==> src/rtl/mul_long_unit_pkg.sv <==
// Shared definitions for the iterative long multiplier: FSM encoding,
// counter sizing and the opcode decode table reused by the control unit.
package mul_long_unit_pkg;

  localparam int MUL_WIDTH = 32;
  localparam int MUL_BPC   = 2;

  typedef enum logic [1:0] {
    ST_IDLE = 2'd0,
    ST_RUN  = 2'd1,
    ST_FIX  = 2'd2,
    ST_DONE = 2'd3
  } mul_state_e;

  typedef enum logic [2:0] {
    OP_MUL   = 3'd0,
    OP_MLA   = 3'd1,
    OP_UMULL = 3'd2,
    OP_SMULL = 3'd3,
    OP_UMLAL = 3'd4,
    OP_SMLAL = 3'd5
  } mul_op_e;

  typedef struct packed {
    logic is_signed;
    logic accumulate;
  } mul_ctrl_t;

  localparam mul_ctrl_t CTRL_MUL   = '{is_signed: 1'b0, accumulate: 1'b0};
  localparam mul_ctrl_t CTRL_MLA   = '{is_signed: 1'b0, accumulate: 1'b1};
  localparam mul_ctrl_t CTRL_UMULL = '{is_signed: 1'b0, accumulate: 1'b0};
  localparam mul_ctrl_t CTRL_SMULL = '{is_signed: 1'b1, accumulate: 1'b0};
  localparam mul_ctrl_t CTRL_UMLAL = '{is_signed: 1'b0, accumulate: 1'b1};
  localparam mul_ctrl_t CTRL_SMLAL = '{is_signed: 1'b1, accumulate: 1'b1};

  // Iteration counter must hold WIDTH/BPC itself, hence the +1.
  function automatic int cnt_width(input int width, input int bpc);
    return $clog2(width / bpc + 1);
  endfunction

  function automatic mul_ctrl_t mul_decode(input mul_op_e op);
    mul_ctrl_t c;
    case (op)
      OP_MUL:   c = CTRL_MUL;
      OP_MLA:   c = CTRL_MLA;
      OP_UMULL: c = CTRL_UMULL;
      OP_SMULL: c = CTRL_SMULL;
      OP_UMLAL: c = CTRL_UMLAL;
      OP_SMLAL: c = CTRL_SMLAL;
      default:  c = CTRL_MUL;
    endcase
    return c;
  endfunction

endpackage

==> src/rtl/mul_long_unit_step.sv <==
// One RUN iteration: add mcand * mbits into the double-width partial product.
// mcand arrives already shifted to the current bit position.
module mul_long_unit_step
  import mul_long_unit_pkg::*;
#(
  parameter int WIDTH          = MUL_WIDTH,
  parameter int BITS_PER_CYCLE = MUL_BPC
) (
  input  logic [2*WIDTH-1:0]        partial_in,
  input  logic [2*WIDTH-1:0]        mcand,
  input  logic [BITS_PER_CYCLE-1:0] mbits,
  output logic [2*WIDTH-1:0]        partial_out
);

  // Shift-and-add over the retired multiplier bits.
  always_comb begin
    partial_out = partial_in;
    for (int i = 0; i < BITS_PER_CYCLE; i++) begin
      if (mbits[i]) begin
        partial_out = partial_out + (mcand << i);
      end
    end
  end

endmodule

==> src/rtl/mul_long_unit.sv <==
// Iterative 32x32->64 multiply / multiply-accumulate for the execute stage.
// Magnitudes are multiplied unsigned; the sign is applied once in FIX.
//
//  state | meaning
//  IDLE  | waiting for start; operands latched on accept
//  RUN   | retire BITS_PER_CYCLE multiplier bits per cycle, count down
//  FIX   | apply sign, add accumulator, register result and flags
//  DONE  | one-cycle done pulse, then back to IDLE
module mul_long_unit
  import mul_long_unit_pkg::*;
#(
  parameter int WIDTH          = MUL_WIDTH,
  parameter int BITS_PER_CYCLE = MUL_BPC
) (
  input  logic             clk,
  input  logic             reset,
  input  logic             start,
  input  logic             flush,
  input  logic             is_signed,
  input  logic             accumulate,
  input  logic [WIDTH-1:0] SrcA,
  input  logic [WIDTH-1:0] SrcB,
  input  logic [WIDTH-1:0] acc_lo,
  input  logic [WIDTH-1:0] acc_hi,
  output logic             busy,
  output logic             done,
  output logic [WIDTH-1:0] result_lo,
  output logic [WIDTH-1:0] result_hi,
  output logic             flag_n,
  output logic             flag_z
);

  localparam int                PW       = 2 * WIDTH;
  localparam int                CNT_W    = cnt_width(WIDTH, BITS_PER_CYCLE);
  localparam logic [CNT_W-1:0]  CNT_LOAD = CNT_W'(WIDTH / BITS_PER_CYCLE);
  localparam logic [CNT_W-1:0]  CNT_ONE  = CNT_W'(1);

  mul_state_e       state_q,     state_d;
  logic [CNT_W-1:0] count_q,     count_d;
  logic [PW-1:0]    mcand_q,     mcand_d;
  logic [WIDTH-1:0] mplier_q,    mplier_d;
  logic [PW-1:0]    partial_q,   partial_d;
  logic [PW-1:0]    acc_q,       acc_d;
  logic             neg_q,       neg_d;
  logic             accum_q,     accum_d;
  logic             busy_q,      busy_d;
  logic             done_q,      done_d;
  logic [WIDTH-1:0] result_lo_q, result_lo_d;
  logic [WIDTH-1:0] result_hi_q, result_hi_d;
  logic             flag_n_q,    flag_n_d;
  logic             flag_z_q,    flag_z_d;

  logic [WIDTH-1:0] abs_a, abs_b;
  logic [PW-1:0]    step_sum;
  logic [PW-1:0]    signed_prod;
  logic [PW-1:0]    fix_value;

  mul_long_unit_step #(
    .WIDTH          (WIDTH),
    .BITS_PER_CYCLE (BITS_PER_CYCLE)
  ) u_step (
    .partial_in  (partial_q),
    .mcand       (mcand_q),
    .mbits       (mplier_q[BITS_PER_CYCLE-1:0]),
    .partial_out (step_sum)
  );

  // Operand magnitudes and the FIX-stage sign/accumulate result.
  // abs(MIN) wraps back to MIN, which is the right unsigned magnitude.
  always_comb begin
    abs_a       = (is_signed && SrcA[WIDTH-1]) ? -SrcA : SrcA;
    abs_b       = (is_signed && SrcB[WIDTH-1]) ? -SrcB : SrcB;
    signed_prod = neg_q ? -partial_q : partial_q;
    fix_value   = signed_prod + (accum_q ? acc_q : '0);
  end

  // Next-state, datapath and registered-output logic.
  always_comb begin
    state_d     = state_q;
    count_d     = count_q;
    mcand_d     = mcand_q;
    mplier_d    = mplier_q;
    partial_d   = partial_q;
    acc_d       = acc_q;
    neg_d       = neg_q;
    accum_d     = accum_q;
    busy_d      = 1'b0;
    done_d      = 1'b0;
    result_lo_d = result_lo_q;
    result_hi_d = result_hi_q;
    flag_n_d    = flag_n_q;
    flag_z_d    = flag_z_q;

    case (state_q)
      ST_IDLE: begin
        if (start && !flush) begin
          mcand_d   = {{WIDTH{1'b0}}, abs_a};
          mplier_d  = abs_b;
          acc_d     = {acc_hi, acc_lo};
          accum_d   = accumulate;
          neg_d     = is_signed & (SrcA[WIDTH-1] ^ SrcB[WIDTH-1]);
          partial_d = '0;
          count_d   = CNT_LOAD;
          busy_d    = 1'b1;
          state_d   = ST_RUN;
        end
      end
      ST_RUN: begin
        if (flush) begin
          state_d = ST_IDLE;
        end else begin
          partial_d = step_sum;
          mcand_d   = mcand_q << BITS_PER_CYCLE;
          mplier_d  = mplier_q >> BITS_PER_CYCLE;
          count_d   = count_q - CNT_ONE;
          busy_d    = 1'b1;
          if (count_q == CNT_ONE) begin
            state_d = ST_FIX;
          end
        end
      end
      ST_FIX: begin
        if (flush) begin
          state_d = ST_IDLE;
        end else begin
          result_lo_d = fix_value[WIDTH-1:0];
          result_hi_d = fix_value[PW-1:WIDTH];
          flag_n_d    = fix_value[PW-1];
          flag_z_d    = (fix_value == '0);
          done_d      = 1'b1;
          state_d     = ST_DONE;
        end
      end
      ST_DONE: begin
        state_d = ST_IDLE;
      end
      default: begin
        state_d = ST_IDLE;
      end
    endcase
  end

  // State and datapath registers with synchronous active-low reset.
  always_ff @(posedge clk) begin
    if (!reset) begin
      state_q     <= ST_IDLE;
      count_q     <= '0;
      mcand_q     <= '0;
      mplier_q    <= '0;
      partial_q   <= '0;
      acc_q       <= '0;
      neg_q       <= 1'b0;
      accum_q     <= 1'b0;
      busy_q      <= 1'b0;
      done_q      <= 1'b0;
      result_lo_q <= '0;
      result_hi_q <= '0;
      flag_n_q    <= 1'b0;
      flag_z_q    <= 1'b0;
    end else begin
      state_q     <= state_d;
      count_q     <= count_d;
      mcand_q     <= mcand_d;
      mplier_q    <= mplier_d;
      partial_q   <= partial_d;
      acc_q       <= acc_d;
      neg_q       <= neg_d;
      accum_q     <= accum_d;
      busy_q      <= busy_d;
      done_q      <= done_d;
      result_lo_q <= result_lo_d;
      result_hi_q <= result_hi_d;
      flag_n_q    <= flag_n_d;
      flag_z_q    <= flag_z_d;
    end
  end

  assign busy      = busy_q;
  assign done      = done_q;
  assign result_lo = result_lo_q;
  assign result_hi = result_hi_q;
  assign flag_n    = flag_n_q;
  assign flag_z    = flag_z_q;

endmodule

==> config.mk <==
export PLATFORM = asap7
export DESIGN_NAME = mul_long_unit
export DESIGN_NICKNAME = d
export VERILOG_FILES = /design/src/rtl/mul_long_unit_pkg.sv /design/src/rtl/mul_long_unit_step.sv /design/src/rtl/mul_long_unit.sv
export SDC_FILE = /design/constraint.sdc
export NUM_CORES = 1
export LEC_CHECK = 0
export ABC_AREA = 1
export BUFFER_PORTS_ARGS = -buffer_cell BUFx4_ASAP7_75t_R
export CAP_MARGIN = 20
export CORE_MARGIN = 1.5
export CORE_UTILIZATION = 58
export CORNER = BC
export DETAILED_ROUTE_END_ITERATION = 6
export PLACE_DENSITY = 0.81
export SLEW_MARGIN = 30
export SYNTH_ARGS = -nofsm -noshare
export SYNTH_HDL_FRONTEND = slang
export SYNTH_HIERARCHICAL = 1
export SYNTH_MINIMUM_KEEP_SIZE = 0
export SYNTH_SLANG_ARGS = --single-unit
export TNS_END_PERCENT = 100
==> constraint.sdc <==
# times in ps, capacitances in fF
create_clock -name clk -period 480 [get_ports clk]
set_clock_uncertainty 20 [all_clocks]
set_input_delay 48 -clock clk [delete_from_list [all_inputs] [get_ports clk]]
set_output_delay 48 -clock clk [all_outputs]
set_load 2 [all_outputs]
==> flow_summary.json, run 1 <==
{
  "status": "finished with violations",
  "violations": "negative setup slack",
  "die_w_um": 37.7,
  "synth_cells": 6593,
  "final_antenna_net_count": 0,
  "layout_setup_ws_ps": -16.9,
  "vias": 63200,
  "drt_iter0_drc": 1079,
  "die-area_um2": 1420,
  "startpoint_type": "flop",
  "worst_pin_slew_ps": 257,
  "gp_congestion": 0.660,
  "cts.reportedPaths.clkPinSlew_ps": 20,
  "end_kind": "flop",
  "crit_start": "partial_q[36]$_SDFFE_PN0P_",
  "wl_mm": 20.8,
  "cts_tree": "done",
  "grt_setup_unrepaired": "true",
  "io_pins": 202,
  "grt_overflow": 0,
  "synth_flop_cell": "DFFHQNx1",
  "period_needed_ps": 497,
  "max_freq_mhz": 2010,
  "power.static_leakage_nw": 596,
  "synth_cell_types": 45,
  "relSlewSlack_pct": 19.7,
  "syn-cell-area_um2": 697,
  "grt_start_max_net_pins": 144,
  "synth_xor_area_share_pct": 5.94,
  "syn_to_final_growth_pct": 19.0,
  "critPathMaxFanout": 3,
  "critical_path_required_ps": 528,
  "core_area_um2": 1190,
  "initial_utilization_pct": 58.7,
  "vias_per_cell": 7.79,
  "diodes": 0,
  "period_share_pct": 104,
  "drc": 0,
  "final.setup.tns_ps": -294,
  "r2r_end": "partial_q[58]$_SDFFE_PN0P_",
  "final_area_um2": 830,
  "cp-endpoint": "partial_q[58]$_SDFFE_PN0P_",
  "worstSetupPathType": "reg2reg",
  "slew_viol_final": 0,
  "synth-compound-area-share_pct": 36.2,
  "grt_usage_pct": 16.7,
  "portBuffers": 201,
  "setup_viol": 34,
  "synth_nets": 6730,
  "synth_comb_area_leader": "compound AO/OA/AOI/OAI gates",
  "drive_gt1_share_pct": 34.2,
  "worstHoldPathCells": 5,
  "layout_common_cells": "915 x INVx1, 881 x BUFx3, 839 x NOR2x1",
  "hold_violations": 0,
  "layout_commonest_cell": "INVx1",
  "yosys.area_share.adder_pct": 0.483,
  "root_buffer": "BUFx8",
  "routedWlPerCell_um": 2.56,
  "fp-row-count": 127,
  "r2r_cells": 27,
  "grt_pass1_vias": 56600,
  "r2r_setup_slack_ps": -17,
  "avgSynthCellArea_um2": 0.106,
  "grt_first_pass_wirelength_mm": 30.4,
  "synth-seq-area-share_pct": 12.6,
  "fin_nets": 7921,
  "placed_area_um2": 779,
  "clk_latency_ps": 76,
  "fp.dieH_um": 37.7,
  "numCtsBuffers": 19,
  "dpl.hpwl_mm": 16.5,
  "first_pass_iters": 5,
  "ys_warn_count": 33,
  "async_flop_share_pct": 0,
  "hold_path.class": "in2reg",
  "cts.path.max_buffers": 3,
  "crit_arrival_ps": 545,
  "max-cap-violations": 0,
  "cts_sinks": 300,
  "power.density_nw_per_um2": 5460,
  "synthSimpleGateAreaFrac_pct": 35.0,
  "ys_seq_elements": 300,
  "htreeDepth": 1,
  "peakVddDrop_mv": 3.61,
  "r2r-start": "partial_q[36]$_SDFFE_PN0P_"
}
==> synth_stat cells, drive strengths merged (3+ instances only) <==
master  instances  area (um2)
OA21          204        20.8
NAND3         152        24.4
XOR2          198        31.8
AOI21         795        92.7
FA              3       0.612
MAJ            21        2.76
AO32            4       0.467
DFFHQN        300        87.5
AND2          219        19.2
XNOR2          59        9.54
NAND2         961        88.9
NOR3           87        14.0
AOI221         27        5.51
BUF           285        23.2
AO21          300        26.3
NOR2          959        88.7
AO22           33        4.33
INV          1019        45.2
AOI211         11        1.92
OA211          87        10.1
OAI21         759        88.5
AND4            6       0.612
AND3           74        6.47
OR2            15        1.31
==> sequential cells by signal, indices dropped and copies added (netlist names) <==
register   cells
result_hi     32
accum_q        1
mplier_q      32
neg_q          1
count_q        5
acc_q         64
flag_z         1
state_q        2
result_lo     32
done           1
busy           1
partial_q     64
mcand_q       64
==> final cells by class <==
class                   instances  area (um2)
repair buffers               1455         130
flip-flops and latches        300        87.5
inverters                    1019        46.2
multi-input cells            4989         547
clock inverters                 8        1.95
clock buffers                  24        6.95
well taps                     318        9.27
fillers                      5159         357
==> report_power, final <==
part / total [mW] / internal (mW) / switching (mW)
sequential: 1.08 / 1.03 / 0.0546
clock: 0.847 / 0.432 / 0.415
combinational: 2.60 / 1.10 / 1.51
==> cells by family after synthesis <==
group | after synthesis
buffers and inverters | 1304
adder cells (fa/ha/maj) | 24
AND/OR/NAND/NOR | 2478
flip-flops | 300
XOR/XNOR | 257
AO/OA/AOI/OAI | 2230
==> routing by layer <==
metal | wire length (um) | vias up | share of wire [%] | GRT usage [%]
M4 | 3120 | 552 | 15 | 4.76
M7 | 1 | - | 0.0048 | 0
M2 | 6470 | 33600 | 31 | 36.4
M6 | 16 | 4 | 0.077 | 0.0431
M5 | 779 | 20 | 3.7 | 3.93
M1 | - | 23600 | - | -
M3 | 10400 | 5354 | 50 | 35.4
==> critical path: stages, from the launching register on <==
cell and delay, ps:
DFFHQNx1 47, INVx1 15, XNOR2x2 32, NOR2x1 12
INVx1 11, NOR2x1 10, INVx2 10, NOR2x1 19
NAND2x1 13, INVx1 11, OAI21x1 19, AOI21x1 24
NOR2x1 18, NOR2x1 11, OAI21x1 10, AOI21x1 21
NOR2x2 16, NAND2x1 25, NOR2x2 21, NAND2x2 13
NOR2x1 13, NAND2x1 12, NAND2x1 8, OAI21x1 10
NAND2x1 10, AOI21x1 10, AO21x1 15, OA211x2 20
==> through the flow <==
| step | instances | setup WS, ps | hold slack [ps] | power (mW) | util [%] |
|---|---|---|---|---|---|
| finish | 8113 | -16.9 | 4.71 | 4.53 | 69.9 |
| global route | 8113 | -23.8 | 2.96 | 4.62 | 69.9 |
| CTS | 7999 | -9.41 | 0.00244 | 4.39 | 68.5 |
| detailed placement | 7645 | -18.5 | 16.7 | 3.50 | 65.7 |
| global placement | 7645 | -14.3 | 16.5 | 3.47 | 65.7 |
| floorplan | 6593 | -1.06 | 15.5 | 2.97 | - |
==> repair_timing <==
action / 4_1_cts / 5_1_grt
cloned: 0 / 1
gates resized for setup: 46 / 104
setup endpoints to repair: 36 / 46
pin swaps: 53 / 164
endpoints found under the hold margin: 125 / 0
hold buffers: 304 / 0
setup buffers: 18 / 111
==> how the worst min path moves through the flow <==
stage | from | end | slack [ps]
after floorplan | acc_q[61]$_SDFFE_PN0P_ | acc_q[61]$_SDFFE_PN0P_ | 16
after detailed placement | acc_q[15]$_SDFFE_PN0P_ | acc_q[15]$_SDFFE_PN0P_ | 17
after CTS | acc_lo[29] | acc_q[29]$_SDFFE_PN0P_ | 0.002
after global placement | acc_q[29]$_SDFFE_PN0P_ | acc_q[29]$_SDFFE_PN0P_ | 16
after global routing | acc_hi[31] | acc_q[63]$_SDFFE_PN0P_ | 3
final | SrcA[2] | mcand_q[2]$_SDFFE_PN0P_ | 5
(Power assumes the default switching activity.)
==> run 2, diff against run 1 <==
Settings changed: REMOVE_ABC_BUFFERS set to 1.
==> run 2 against run 1 <==
Against the previous run:
- flip-flop and latch count stayed put
- the flow still finishes with violations (negative setup slack)
- highest routed layer unchanged
- sequential power about the same
- combinational power down 2%
- critical endpoint is now partial_q[52]$_SDFFE_PN0P_
- critical path depth stayed put
- register-to-register slack got worse by 2 ps
- final cell count down 0.60%
- sequential share of layout area up 0.097 points
- core utilization shrank 0.66 points
- global-route usage fell by 0.64 points
- via count decreased by 2.0%
- non-clock buffer count down 48
- final area is 0.94% lower
==> flow_summary.json, run 2 (synthesized netlist as in run 1, its figures left out) <==
{
  "slowest_stage": "DFFHQNx1",
  "fin_cells": 8064,
  "cts_tree": "done",
  "grt_overflow": 0,
  "fin_nets": 7873,
  "crit_buf_inv": 5,
  "setup_viol": 36,
  "cts.reportedPaths.clkPinSlew_ps": 17,
  "period_share_pct": 104,
  "fillers": 5534,
  "final_antenna_net_count": 0,
  "cpPeakStageDelay_ps": 41,
  "cts.path.max_buffers": 3,
  "portBuffers": 201,
  "power.static_leakage_nw": 586,
  "routedWlPerCell_um": 2.47,
  "vias_per_cell": 7.68,
  "slew_viol_final": 0,
  "worstSetupPathType": "reg2reg",
  "period_needed_ps": 499,
  "max-cap-violations": 0,
  "regArea_um2": 87.5,
  "critical_path_required_ps": 527,
  "grt-busiest-layer": "M2",
  "hold_violations": 0,
  "layout_setup_ws_ps": -18.8,
  "relSlewSlack_pct": 6.03,
  "syn_to_final_growth_pct": 17.9,
  "grt_first_pass_wirelength_mm": 29.4,
  "gp_congestion": 0.698,
  "fp.dieH_um": 37.7,
  "m3_usage_pct": 34.2,
  "diodes": 0,
  "wl_mm": 19.9,
  "critPathMaxFanout": 3,
  "max_freq_mhz": 2000,
  "io_pins": 202,
  "cts_sinks": 300,
  "fp-row-count": 127,
  "drc": 0,
  "drive_gt1_share_pct": 33.2,
  "dp.cells": 7596,
  "vias": 61900,
  "crit_arrival_ps": 546,
  "hold_path.class": "in2reg",
  "grt_setup_unrepaired": "true",
  "clk_latency_ps": 75,
  "end_kind": "flop",
  "power_mw": 4.43,
  "violations": "negative setup slack",
  "worst_pin_slew_ps": 301,
  "htreeDepth": 1,
  "grt_usage_pct": 16.0,
  "cp_top_family": "simple AND/OR/NAND/NOR gates",
  "grt_pass1_vias": 55700,
  "numCtsBuffers": 19,
  "grtUsagem4_pct": 4.56,
  "status": "finished with violations",
  "final.setup.tns_ps": -373,
  "use_m2_pct": 35.5,
  "grt_start_max_net_pins": 111,
  "core_area_um2": 1190,
  "layout_commonest_cell": "INVx1",
  "drt_iter0_drc": 796,
  "top_regs": "acc_q (64), mcand_q (64), partial_q (64)",
  "utilization_pct": 69.2,
  "layout_common_cells": "917 x INVx1, 847 x NOR2x1, 844 x NAND2x1",
  "die_w_um": 37.7,
  "die-area_um2": 1420,
  "first_pass_iters": 4,
  "startpoint_type": "flop",
  "power.density_nw_per_um2": 5390,
  "dpl.hpwl_mm": 16.1,
  "root_buffer": "BUFx8",
  "initial_utilization_pct": 58.7,
  "multi_input_area_um2": 545,
  "peakVddDrop_mv": 3.78
}
## run 2: cell types whose count changed in the layout (fill, tap and decap cells not counted), sizes merged
| cell | previous run | this run |
|---|---|---|
| BUF | 1479 | 1433 |
| CKINVDC | 4 | 1 |
## run 2: worst paths after layout
check / from / endpoint / slack (ps) / cells past startpoint
hold / removal: SrcA[26] / mcand_q[26]$_SDFFE_PN0P_ / 6 / 6
hold reg to reg: acc_q[59]$_SDFFE_PN0P_ / acc_q[59]$_SDFFE_PN0P_ / 17 / 1
setup / recovery: partial_q[0]$_SDFFE_PN0P_ / partial_q[52]$_SDFFE_PN0P_ / -19 / 27
setup reg to reg: partial_q[0]$_SDFFE_PN0P_ / partial_q[52]$_SDFFE_PN0P_ / -19 / 27
## run 2: stage by stage
step                hold WS [ps]  instance area, um2  worst slack [ps]
CTS                       0.0748                 811             -2.06
global route                2.08                 822             -27.6
detailed placement          16.8                 774             -13.7
floorplan                   15.5                 674             -1076
global placement            16.4                 774             -8.75
finish                      5.54                 822             -18.8
## run 2: area by class of cell
cell class              instances  area share, %
well taps                     318           1.13
clock buffers                  26          0.829
flip-flops and latches        300           10.6
multi-input cells            4989           66.3
inverters                    1019           5.62
clock inverters                 5         0.0798
repair buffers               1407           15.4
## run 2: power breakdown
group          switching (mW)  leakage, nW  internal, mW  total [mW]
sequential             0.0513         49.0          1.03        1.08
clock                   0.382         7.10         0.405       0.788
combinational            1.48          530          1.08        2.56
## run 2: what timing repair did
item                       in CTS  in global routing
setup buffers                  39                 77
setup endpoints to repair      35                 41
pin swaps                      85                157
gates resized for setup        56                 75
hold endpoints to repair      125                  1
hold buffers                  317                  1
gates cloned                    0                  1
## run 2: layer usage
layer,routed length [um],share of wire (%),vias up
M1,-,-,23500
M2,6520,33,33200
M3,10000,50,4776
M4,2800,14,433
M5,597,3.0,10
M6,4,0.020,6
M7,13,0.065,-
## run 2: worst min-delay path: stages
cell	delay (ps)
BUFx2	10
BUFx4	17
BUFx2	14
AOI21x1	6
OAI21x1	9
AOI21x1	7
==> run 3, diff against run 2 <==
Settings changed: PLACE_DENSITY 0.81 to 0.84.
==> run 3 against run 2 <==
Against the previous run:
- the run still ends with negative setup slack unresolved
- flip-flop and latch count did not move
- critical path depth is 3 lower
- final area rose by 0.14%
- non-clock buffer count is 3 higher
- die area is the same
- clock power increased by 6.2%
- final cell count hardly changed
- largest cell class unchanged
- sequential share of layout area about the same
==> flow_summary.json, run 3 (synthesized netlist as in run 1, its figures left out) <==
{
  "crit_arrival_ps": 543,
  "drive_gt1_share_pct": 33.7,
  "grt_usage_pct": 16.2,
  "r2r-start": "partial_q[0]$_SDFFE_PN0P_",
  "utilization_pct": 69.3,
  "grt_start_max_net_pins": 111,
  "die_w_um": 37.7,
  "layout_commonest_cell": "INVx1",
  "peakVddDrop_mv": 3.83,
  "power.static_leakage_nw": 588,
  "period_needed_ps": 498,
  "grt_pass1_vias": 57000,
  "end_kind": "flop",
  "placed_area_um2": 770,
  "use_m2_pct": 34.6,
  "dpl.hpwl_mm": 16.0,
  "critical_path_required_ps": 524,
  "layout_common_cells": "908 x INVx1, 845 x NOR2x1, 824 x NAND2x1",
  "io_pins": 202,
  "cpMostUsedCell": "NAND2x1",
  "crit_buf_inv": 5,
  "regArea_um2": 87.5,
  "fp-row-count": 127,
  "worst_pin_slew_ps": 220,
  "hold_violations": 0,
  "m3_usage_pct": 34.3,
  "max_freq_mhz": 2010,
  "routedWlPerCell_um": 2.54,
  "status": "finished with violations",
  "path_cells": "INVx2 -> AND2x4 -> FAx1 -> INVx1 -> BUFx3 -> BUFx3 -> XOR2x2 -> AOI21x1 -> INVx2 -> FAx1 -> AOI21x1 -> OAI21x1 -> OAI21x1 -> NAND3x1 -> NAND2x1 -> NAND2x1 -> NAND2x1 -> NAND3x1 -> NAND2x1 -> AOI21x1 -> XOR2x1 -> AO21x1 -> AO21x1 -> OA211x2",
  "grtUsagem4_pct": 5.48,
  "final_area_um2": 823,
  "layout_setup_ws_ps": -18.3,
  "grt_setup_unrepaired": "true",
  "power_mw": 4.48,
  "initial_utilization_pct": 58.7,
  "clk_latency_ps": 77,
  "r2r_cells": 24,
  "relSlewSlack_pct": 31.2,
  "worstHoldPathCells": 4,
  "cts_tree": "done",
  "worstSetupPathType": "reg2reg",
  "cts.reportedPaths.clkPinSlew_ps": 15,
  "max-cap-violations": 0,
  "r2r_setup_slack_ps": -18,
  "cp_top_family": "compound AO/OA/AOI/OAI gates",
  "period_share_pct": 104,
  "die-area_um2": 1420,
  "grt-busiest-layer": "M2",
  "cpPeakStageDelay_ps": 46,
  "diodes": 0,
  "root_buffer": "BUFx8",
  "fin_nets": 7876,
  "crit_cells": 24,
  "startpoint_type": "flop",
  "r2r_end": "partial_q[37]$_SDFFE_PN0P_",
  "final_antenna_net_count": 0,
  "min_from": "reset",
  "multi_input_area_um2": 547,
  "slew_viol_final": 0,
  "numCtsBuffers": 19,
  "min_to": "acc_q[8]$_SDFFE_PN0P_",
  "whs_ps": 3.13,
  "violations": "negative setup slack",
  "fp.dieH_um": 37.7,
  "setup_viol": 39,
  "post-place-ws_ps": -10.9,
  "slowest_stage": "DFFHQNx1",
  "vias_per_cell": 7.78,
  "drt_iter0_drc": 936,
  "dp.cells": 7558,
  "hold_path.class": "in2reg",
  "gp_congestion": 0.677,
  "final.setup.tns_ps": -444,
  "cts_sinks": 300,
  "first_pass_iters": 7,
  "fin_cells": 8069,
  "wl_mm": 20.5,
  "top_regs": "acc_q (64), mcand_q (64), partial_q (64)",
  "drc": 0,
  "syn_to_final_growth_pct": 18.1,
  "grt_overflow": 0,
  "grt_first_pass_wirelength_mm": 29.9,
  "vias": 62800,
  "portBuffers": 201,
  "power.density_nw_per_um2": 5440,
  "htreeDepth": 1,
  "core_area_um2": 1190,
  "cts.path.max_buffers": 3,
  "fillers": 5096,
  "critPathMaxFanout": 4
}
run 3: cell types whose count changed in the layout (fill, tap and decap cells not counted), sizes merged:
cell / delta
INV: +2
BUF: +3
run 3: final cells by class:
cell class / instances / area share, %
timing repair buffer: 1410 / 15.2
tap: 318 / 1.13
clock inverter: 7 / 0.101
clock buffer: 26 / 0.882
inverter: 1019 / 5.63
multi-input combinational: 4989 / 66.5
sequential: 300 / 10.6
run 3: power by group:
part	leakage, nW	switching, mW	internal (mW)
Sequential	49.0	0.0533	1.03
Combinational	531	1.50	1.06
Clock	7.73	0.399	0.438
Total	588	1.95	2.53
run 3: timing repair:
| action | CTS | global route |
|---|---|---|
| endpoints found under the hold margin | 127 | 0 |
| hold buffers | 334 | 0 |
| setup buffers | 49 | 93 |
| pin swaps | 105 | 196 |
| setup endpoints to repair | 35 | 40 |
| gates resized for setup | 77 | 83 |
| cloned | 0 | 2 |
run 3: per-layer routing:
layer  vias up  part of all wire [%]  routed length [um]
M7           -                     0                   0
M6           2                 0.059                  12
M5          12                   4.4                 906
M4         596                    15                2990
M3        5193                    50               10200
M2       33400                    31                6410
M1       23500                     -                   -
run 3: worst max-delay path by stage:
| stage | start | endpoint | slack (ps) |
|---|---|---|---|
| final | partial_q[0]$_SDFFE_PN0P_ | partial_q[37]$_SDFFE_PN0P_ | -18 |
| after global routing | mcand_q[22]$_SDFFE_PN0P_ | partial_q[38]$_SDFFE_PN0P_ | -26 |
| after CTS | partial_q[0]$_SDFFE_PN0P_ | partial_q[55]$_SDFFE_PN0P_ | -8 |
| after detailed placement | partial_q[0]$_SDFFE_PN0P_ | partial_q[54]$_SDFFE_PN0P_ | -11 |
| after global placement | mcand_q[20]$_SDFFE_PN0P_ | partial_q[51]$_SDFFE_PN0P_ | -5 |
| after floorplan | mplier_q[0]$_SDFFE_PN0P_ | partial_q[56]$_SDFFE_PN0P_ | -1076 |
run 3: worst reg2reg max path, stage by stage (launching register included):
cell	delay [ps]
DFFHQNx1	46
INVx2	12
AND2x4	17
FAx1	19
INVx1	22
BUFx3	19
BUFx3	13
XOR2x2	24
AOI21x1	11
INVx2	13
FAx1	21
AOI21x1	20
OAI21x1	13
OAI21x1	18
NAND3x1	14
NAND2x1	17
NAND2x1	15
NAND2x1	21
NAND3x1	16
NAND2x1	16
AOI21x1	17
XOR2x1	24
AO21x1	21
AO21x1	16
OA211x2	26
